--- config.mk ---
export PLATFORM = asap7
export DESIGN_NAME = scan_sel_gen_flat
export DESIGN_NICKNAME = d
export VERILOG_FILES = /design/src/rtl/scan_sel_gen_if.sv /design/src/rtl/scan_sel_gen.sv /design/src/flat_wrapper.sv
export SDC_FILE = /design/constraint.sdc
export NUM_CORES = 1
export LEC_CHECK = 0
export ABC_AREA = 1
export BUFFER_PORTS_ARGS = -buffer_cell BUFx2_ASAP7_75t_R
export CAP_MARGIN = 20
export CORE_UTILIZATION = 50
export CORNER = TC
export CTS_CLUSTER_DIAMETER = 10
export CTS_CLUSTER_SIZE = 30
export DETAILED_ROUTE_END_ITERATION = 10
export PLACE_DENSITY = 0.75
export SETUP_SLACK_MARGIN = 30.0
export SLEW_MARGIN = 20
export SYNTH_ARGS = -nofsm -noshare
export SYNTH_HDL_FRONTEND = slang
export SYNTH_SLANG_ARGS = --single-unit
--- constraint.sdc ---
# times in ps, capacitances in fF
create_clock -name clk -period 530 [get_ports clk]
set_input_delay 106 -clock clk [delete_from_list [all_inputs] [get_ports clk]]
set_output_delay 106 -clock clk [all_outputs]
set_load 1 [all_outputs]
--- src/rtl/scan_sel_gen_if.sv ---
// Control and select bundle between the scan sequencer and whoever drives it.
// The sequencer uses the slave modport; the controller or testbench uses master.
interface scan_sel_gen_if #(
    parameter int DIV_W = 16
);
    logic             start;
    logic             stop;
    logic             mode;
    logic [DIV_W-1:0] div;
    logic [3:0]       mask;
    logic [1:0]       sel;
    logic             en;
    logic             busy;
    logic             pass_done;

    modport master (
        output start, stop, mode, div, mask,
        input  sel, en, busy, pass_done
    );

    modport slave (
        input  start, stop, mode, div, mask,
        output sel, en, busy, pass_done
    );
endinterface

--- src/rtl/scan_sel_gen.sv ---
// Timed channel sequencer feeding a 2-to-4 decoder (sel -> in, en -> en).
// Optional macro SCAN_BLANK_EN blanks en for the first cycle of each dwell when div>=1.
module scan_sel_gen #(
    parameter int DIV_W = 16
) (
    input  logic             clk,
    input  logic             rst,
    scan_sel_gen_if.slave    bus
);
`ifdef SCAN_BLANK_EN
    localparam logic BLANK = 1'b1;
`else
    localparam logic BLANK = 1'b0;
`endif

    typedef enum logic {IDLE, RUN} state_t;

    state_t           state;
    logic [DIV_W-1:0] presc;
    logic [DIV_W-1:0] div_l;
    logic             mode_l;

    logic             tick;
    logic [1:0]       nxt;
    logic             wrap;

    function automatic logic [1:0] low_bit(input logic [3:0] m);
        logic [1:0] r;
        r = 2'd0;
        for (int i = 3; i >= 0; i--)
            if (m[i]) r = 2'(i);
        return r;
    endfunction

    // Search upward from c with wraparound; a lone enabled channel maps to itself.
    function automatic logic [1:0] next_bit(input logic [3:0] m, input logic [1:0] c);
        logic [1:0] r;
        logic [1:0] idx;
        r = c;
        for (int k = 3; k >= 1; k--) begin
            idx = c + 2'(k);
            if (m[idx]) r = idx;
        end
        return r;
    endfunction

    always_comb begin
        tick = (presc == div_l);
        nxt  = next_bit(bus.mask, bus.sel);
        wrap = (nxt <= bus.sel);
    end

    always_ff @(posedge clk) begin
        if (rst) begin
            state         <= IDLE;
            bus.sel       <= 2'b00;
            bus.en        <= 1'b0;
            bus.busy      <= 1'b0;
            bus.pass_done <= 1'b0;
            presc         <= '0;
            mode_l        <= 1'b0;
            div_l         <= '0;
        end else begin
            bus.pass_done <= 1'b0;
            case (state)
                IDLE: begin
                    bus.en   <= 1'b0;
                    bus.busy <= 1'b0;
                    if (bus.start && !bus.stop && (bus.mask != 4'b0000)) begin
                        state    <= RUN;
                        bus.sel  <= low_bit(bus.mask);
                        bus.en   <= !BLANK || (bus.div == '0);
                        bus.busy <= 1'b1;
                        presc    <= '0;
                        mode_l   <= bus.mode;
                        div_l    <= bus.div;
                    end
                end
                RUN: begin
                    if (bus.stop || (bus.mask == 4'b0000)) begin
                        state    <= IDLE;
                        bus.en   <= 1'b0;
                        bus.busy <= 1'b0;
                        presc    <= '0;
                    end else if (tick) begin
                        presc         <= '0;
                        bus.pass_done <= wrap;
                        if (wrap && mode_l) begin
                            state    <= IDLE;
                            bus.en   <= 1'b0;
                            bus.busy <= 1'b0;
                        end else begin
                            bus.sel <= nxt;
                            bus.en  <= !BLANK || (div_l == '0);
                        end
                    end else begin
                        presc  <= presc + 1'b1;
                        bus.en <= 1'b1;
                    end
                end
                default: state <= IDLE;
            endcase
        end
    end
endmodule

--- src/flat_wrapper.sv ---
// flat-port wrapper written by rule: the top's interface ports become plain ports
module scan_sel_gen_flat 
#(
    parameter int DIV_W = 16
)
  (clk, rst, bus_start, bus_stop, bus_mode, bus_div, bus_mask, bus_sel, bus_en, bus_busy, bus_pass_done);
  scan_sel_gen_if #(.DIV_W(DIV_W)) bus_i ();
  input  logic clk;
  input  logic rst;
  input wire logic [$bits(bus_i.start)-1:0] bus_start;
  input wire logic [$bits(bus_i.stop)-1:0] bus_stop;
  input wire logic [$bits(bus_i.mode)-1:0] bus_mode;
  input wire logic [$bits(bus_i.div)-1:0] bus_div;
  input wire logic [$bits(bus_i.mask)-1:0] bus_mask;
  output wire logic [$bits(bus_i.sel)-1:0] bus_sel;
  output wire logic [$bits(bus_i.en)-1:0] bus_en;
  output wire logic [$bits(bus_i.busy)-1:0] bus_busy;
  output wire logic [$bits(bus_i.pass_done)-1:0] bus_pass_done;
  assign bus_i.start = bus_start;
  assign bus_i.stop = bus_stop;
  assign bus_i.mode = bus_mode;
  assign bus_i.div = bus_div;
  assign bus_i.mask = bus_mask;
  assign bus_sel = bus_i.sel;
  assign bus_en = bus_i.en;
  assign bus_busy = bus_i.busy;
  assign bus_pass_done = bus_i.pass_done;
  scan_sel_gen #(.DIV_W(DIV_W)) u_core (.clk(clk), .rst(rst), .bus(bus_i));
endmodule
==> out/summary.txt, run 1 <==
DR vias/cell -> 6.08
Hold Path Class -> reg -> reg
Post-CTS setup buffer count -> 0
Post-DP HPWL -> 417 um
Worst skew pair latency -> 56 ps
Power Density -> 5470 nW/um2
Power Total -> 204 uW
Mapped Cells -> 263
Vias in the first global route -> 2,136
Routed vias -> 2,135
Share of layout cells above drive strength 1 -> 31.7%
Final worst-path cycle share -> 65.8%
Total wire length -> 532 um
Slew HR -> 61.5%
Post-CTS sizing -> 0
GP Congestion -> 0.551
Status -> finished, final reports clean
Worst Hold Launch -> u_core.presc[15]$_SDFFE_PP0P_
Area grow syn2layout -> 12.0%
Fin Clk Skew -> 5.62 ps
Peak Freq -> 2870 MHz
Detail Route Antenna Nets -> 0
Library cells used by synthesis -> 32
1st-iter DRT viols -> 42
Clock sink count -> 38
Seq/Total Area, Yosys -> 33.3%
Pin count of the biggest net entering global routing -> 34
RSZ-0062 raised after global routing -> false
Wire per inst -> 1.52 um
Clock Path Buffers -> 2
Die ar. -> 103 um2
PortBufs -> 29
Top fanout value on the critical path -> 10
Crit path launch type -> flip-flop
Worst Max-Slew Pin Slew -> 123 ps
H-tree Lvls -> 2
Setup-failing EPs final -> 0
Die height -> 10.2 um
Clock buffer count from CTS -> 5
Syn. warnings -> 1
Max Slew Vio Count -> 0
Peak supply drop -> 1300 uV
Fin crit period -> 349 ps
Clock-pin slew on the worst setup and hold paths -> 41 ps
WS Path Type -> reg -> reg
RR Startpoint -> u_core.bus.sel[0]$_SDFFE_PP0P_
I/O pin count -> 30
Clock root buffer -> BUFx2
Starting Density -> 52.5%
Mapped Nets -> 288
Reg2Reg Depth -> 10
First-pass GRT wire length -> 898 um
Crit. End Element -> flip-flop
Max-Cap Viols -> 0
LEAKAGE -> 30.4 nW
Core footprint -> 63.4 um2
Layout Nets -> 317
Fill cells -> 338
WP data arrival -> 389 ps
Synthesized area -> 33.3 um2
TritonCTS clock tree -> done
Sum Neg Setup Slack -> 0 ps
Synthesis-stage register bit count -> 38
Worst Hold Path EP -> u_core.presc[15]$_SDFFE_PP0P_
GRT Total Usage -> 6.87%
DRC -> 0
Drt pass-1 iters -> 3
Synth Area per Inst -> 0.127 um2
N_diodes -> 0
Final hold viol count -> 0
Worst Hold Path Cells -> 1
CP required -> 570 ps
Die width -> 10.2 um
Congestion Overflow GR -> 0
R2R Path End -> u_core.bus.sel[1]$_SDFFE_PP0P_
Rows -> 29
# hold bufs at CTS -> 0
R2r setup slk -> 181 ps
registers in the layout (all words and copies together) (netlist names):
| register | flops |
|---|---|
| u_core.div_l | 16 |
| u_core.presc | 16 |
| u_core.bus.sel | 2 |
| u_core.bus.busy | 1 |
| u_core.bus.en | 1 |
| u_core.bus.pass_done | 1 |
| u_core.mode_l | 1 |
cell type report:
class | instances | area (um2) | area share, %
Multi-Input combinational cell | 185 | 19.7 | 52.9
Clock buffer | 7 | 0.919 | 2.46
Timing Repair Buffer | 30 | 2.20 | 5.91
Tap cell | 58 | 1.69 | 4.54
Inverter | 32 | 1.56 | 4.18
Clock inverter | 1 | 0.117 | 0.313
Sequential cell | 38 | 11.1 | 29.7
through the flow:
stage	area [um2]	hold WS, ps	utilization [%]	std cells	setup slack [ps]
final	37.3	61.4	58.8	351	181
after global placement	36.2	62.5	57.1	343	176
after CTS	37.3	61.7	58.8	351	179
after detailed placement	36.2	63.3	57.1	343	172
after floorplan	33.3	59.3	-	263	208
after global routing	37.3	61.8	58.8	351	168
per-layer routing:
metal | track usage (%) | wire length [um]
M4 | 2.58 | 32
M5 | 2.60 | 22
M6 | 0 | 0
M7 | 0 | 0
M2 | 15.1 | 218
M3 | 13.3 | 257
cell families after synthesis:
kind of cell / Yosys count / synth area share, %
buf+inv: 40 / 7.49
flops: 38 / 33.3
simple gates: 117 / 33.3
xor+xnor: 18 / 8.72
compound gates: 50 / 17.2
placed cells by master (no fill, tap or decap), drive strengths merged:
cell type  instances
AO22               1
AO32               1
AND2               7
NOR3               1
XOR2               9
OA21               5
AND3              19
NAND3              5
BUF               37
XNOR2              9
AO21               2
OA211             15
AOI21             13
DFFHQN            38
AND4               4
NOR2              28
INV               33
OR3                4
OR2                1
OAI21             13
OR4                1
NAND2             47
worst max-delay path: stages (launching register included):
cell and delay (ps):
DFFHQNx1 111, XOR2x1 48, OAI21x1 30, AND2x4 30, OAI21x1 10, AOI21x1 17
AOI21x1 25, OAI21x1 14, AOI21x1 19, NAND2x1 13, AOI21x1 13
synthesized netlist by cell type:
| library cell | instances | area (um2) |
|---|---|---|
| OA211x2 | 15 | 1.75 |
| OAI21x1 | 13 | 1.52 |
| OA21x2 | 5 | 0.510 |
| XNOR2x2 | 9 | 1.44 |
| BUFx12f | 1 | 0.262 |
| INVx1 | 27 | 1.18 |
| INVx5 | 1 | 0.102 |
| INVx3 | 1 | 0.0729 |
| NOR2x2 | 5 | 0.729 |
| NAND3x1 | 5 | 0.802 |
| AO22x1 | 1 | 0.131 |
| AOI21x1 | 13 | 1.52 |
| AND4x1 | 4 | 0.408 |
| AND2x4 | 1 | 0.146 |
| AND2x2 | 6 | 0.525 |
| DFFHQNx1 | 38 | 11.1 |
| NOR3x1 | 1 | 0.160 |
| AO21x1 | 2 | 0.175 |
| BUFx6f | 2 | 0.292 |
| BUFx3 | 1 | 0.0875 |
| BUFx2 | 4 | 0.292 |
| XOR2x2 | 8 | 1.28 |
| INVx2 | 2 | 0.117 |
| OR4x1 | 1 | 0.102 |
| OR3x1 | 4 | 0.350 |
| XOR2x1 | 1 | 0.175 |
| INVx4 | 1 | 0.0875 |
| NAND2x1 | 47 | 4.11 |
| OR2x2 | 1 | 0.0875 |
| AND3x1 | 19 | 1.66 |
| NOR2x1 | 23 | 2.01 |
| AO32x1 | 1 | 0.117 |
how the worst max path moves through the flow:
stage / from / to / cells after the start
global route: u_core.bus.sel[0]$_SDFFE_PP0P_ / u_core.bus.sel[1]$_SDFFE_PP0P_ / 10
finish: u_core.bus.sel[0]$_SDFFE_PP0P_ / u_core.bus.sel[1]$_SDFFE_PP0P_ / 10
detailed placement: bus_mask[3] / u_core.presc[15]$_SDFFE_PP0P_ / 10
global placement: bus_mask[2] / u_core.bus.sel[1]$_SDFFE_PP0P_ / 13
CTS: u_core.bus.sel[0]$_SDFFE_PP0P_ / u_core.bus.sel[1]$_SDFFE_PP0P_ / 10
floorplan: bus_mask[3] / u_core.presc[7]$_SDFFE_PP0P_ / 9
power breakdown:
group	total, mW	switching, mW	internal [mW]
Clock	0.0647	0.0317	0.0330
Sequential	0.0933	0.00416	0.0892
Combinational	0.0459	0.0247	0.0212
(Power assumes the default switching activity.)
==> run 2, diff against run 1 <==
==> constraint.sdc (replaced) <==
# times in ps, capacitances in fF
create_clock -name clk -period 362 [get_ports clk]
set_input_delay 72.4 -clock clk [delete_from_list [all_inputs] [get_ports clk]]
set_output_delay 72.4 -clock clk [all_outputs]
set_load 1 [all_outputs]
==> run 2 against run 1 <==
  * Power grew 36%
  * Highest routed layer unchanged
  * Largest power group unchanged
  * Sequential share of layout area grew 0.11 points
  * Die area is the same
  * Non-clock buffer count grew 2
==> out/summary.txt, run 2 (synthesis results as in run 1) <==
N_diodes -> 0 (unchanged)
H-tree Lvls -> 2 (unchanged)
Crit. End Element -> flip-flop
Rows -> 29 (unchanged)
Clock-pin slew on the worst setup and hold paths -> 35 ps (-6 ps)
Fin Clk Skew -> 5.56 ps (-0.0642 ps)
Crit path launch type -> flip-flop
Slew HR -> 63.9% (+2.4 points)
CP bufs+invs -> 2 (+2)
Fin crit period -> 314 ps (-35.4 ps)
Clock buffer count from CTS -> 5 (unchanged)
Vias in the first global route -> 2,114 (-1.0%)
Reg2Reg Depth -> 13 (+3)
Critical path cell sequence -> INVx4 -> OAI21x1 -> NOR2x2 -> NOR2x2 -> INVx2 -> NOR2x1 -> OAI21x1 -> AOI21x1 -> OAI21x1 -> NAND2x1 -> NAND2x1 -> NAND2x1 -> AOI21x1
DRC -> 0 (unchanged)
Area grow syn2layout -> 11.7%
Core footprint -> 63.4 um2 (unchanged)
Worst Hold Path Cells -> 2 (+1)
Layout Nets -> 319 (+0.63%)
Congestion Overflow GR -> 0 (unchanged)
Hold Path Class -> in -> reg
Max Slew Vio Count -> 0 (unchanged)
First-pass GRT wire length -> 881 um (-1.9%)
GRT Total Usage -> 6.73% (-0.14 points)
Status -> finished, final reports clean
Total wire length -> 519 um (-2.4%)
Slowest cell on crit path -> DFFHQNx2
Final worst-path cycle share -> 86.6% (+21 points)
Die width -> 10.2 um (unchanged)
LEAKAGE -> 30.3 nW (-0.38%)
# hold bufs at CTS -> 0 (unchanged)
Detail Route Antenna Nets -> 0 (unchanged)
Max-Cap Viols -> 0 (unchanged)
Drt pass-1 iters -> 3 (unchanged)
Biggest regs -> u_core.div_l x16, u_core.presc x16, u_core.bus.sel x2
R2r setup slk -> 48 ps (-133 ps)
RSZ-0062 raised after global routing -> false
Slowest stage delay, CP -> 90 ps (-21 ps)
Critical path's top delay family -> flip-flops
Final instance area -> 37.2 um2 (-0.23%)
Power Total -> 278 uW (+36%)
Die height -> 10.2 um (unchanged)
I/O pin count -> 30 (unchanged)
Share of layout cells above drive strength 1 -> 32.5% (+0.80 points)
TritonCTS clock tree -> done
Post-DP HPWL -> 409 um (-2.0%)
Most frequent cells in the layout -> 47 x NAND2x1, 37 x DFFHQNx1, 35 x BUFx2, 27 x INVx1, 23 x NOR2x1
Worst Hold Path EP -> u_core.mode_l$_SDFFE_PP0P_
Power Density -> 7470 nW/um2 (+37%)
Peak Freq -> 3190 MHz (+11%)
Top fanout value on the critical path -> 7 (-3)
Clock Path Buffers -> 2 (unchanged)
WS Path Type -> reg -> reg
WP data arrival -> 351 ps (-38 ps)
1st-iter DRT viols -> 44 (+4.8%)
CP required -> 400 ps (-170 ps)
RR Startpoint -> u_core.bus.sel[1]$_SDFFE_PP0P_
Wire per inst -> 1.47 um (-3.0%)
Routed vias -> 2,140 (+0.23%)
Sum Neg Setup Slack -> 0 ps (unchanged)
Die ar. -> 103 um2 (unchanged)
Pin count of the biggest net entering global routing -> 26 (-24%)
R2R Path End -> u_core.bus.busy$_SDFFE_PP0P_
Fill cells -> 338 (unchanged)
Worst skew pair latency -> 53 ps (-3 ps)
Peak supply drop -> 1610 uV (+24%)
Worst Hold Launch -> bus_mode
Clock root buffer -> BUFx2
DR vias/cell -> 6.06 (-0.33%)
PortBufs -> 29 (unchanged)
Starting Density -> 52.5% (unchanged)
Area after DPL -> 36.4 um2 (+0.48%)
Setup-failing EPs final -> 0 (unchanged)
Final hold viol count -> 0 (unchanged)
Clock sink count -> 38 (unchanged)
Most common cell after layout, fill and taps aside -> NAND2x1
GP Congestion -> 0.529 (-3.9%)
Worst Max-Slew Pin Slew -> 116 ps (-7.59 ps)
run 2: cell types whose count changed in the layout (fill, tap and decap cells not counted), sizes merged:
cell  previous run  this run
BUF             37        40
INV             33        32
run 2: area by class of cell:
cell class                 instances  area, um2  area share [%]
sequential                        38       11.1            29.8
tap                               58       1.69            4.55
inverter                          32       1.56            4.19
timing repair buffer              32       2.38            6.39
multi-input combinational        185       19.7            53.0
clock buffer                       8      0.758            2.04
run 2: metrics by stage:
stage | hold slack, ps | worst slack, ps | instances | utilization (%)
after global routing | 32.8 | 34.8 | 353 | 58.6
after CTS | 35.7 | 32.9 | 353 | 58.6
after global placement | 62.1 | 36.2 | 345 | 57.4
final | 36.2 | 48.4 | 353 | 58.6
after floorplan | 59.3 | 73.9 | 263 | -
after detailed placement | 62.6 | 34.9 | 345 | 57.4
run 2: what timing repair did:
item                       CTS  global route
resized for setup            0             1
setup endpoints to repair    0             4
setup buffers                0             0
run 2: power by group:
group | internal, mW | switching [mW]
sequential | 0.131 | 0.00506
clock | 0.0333 | 0.0402
combinational | 0.0314 | 0.0372
run 2: routing by layer:
metal  global-route usage, %  vias up  wire length, um
M1                         -      916                -
M2                      14.3     1129              206
M3                      13.7       70              262
M4                      2.14       25               28
M5                      2.69        0               21
M6                         0        0                0
M7                         0        -                0
run 2: worst max-delay path by stage:
stage | startpoint | end | depth (start not counted)
CTS | u_core.bus.sel[1]$_SDFFE_PP0P_ | u_core.bus.busy$_SDFFE_PP0P_ | 10
finish | u_core.bus.sel[1]$_SDFFE_PP0P_ | u_core.bus.busy$_SDFFE_PP0P_ | 13
global placement | u_core.bus.sel[1]$_SDFFE_PP0P_ | u_core.bus.sel[0]$_SDFFE_PP0P_ | 10
global route | u_core.bus.sel[1]$_SDFFE_PP0P_ | u_core.bus.busy$_SDFFE_PP0P_ | 13
floorplan | bus_mask[3] | u_core.presc[7]$_SDFFE_PP0P_ | 9
detailed placement | u_core.bus.sel[1]$_SDFFE_PP0P_ | u_core.bus.sel[0]$_SDFFE_PP0P_ | 10
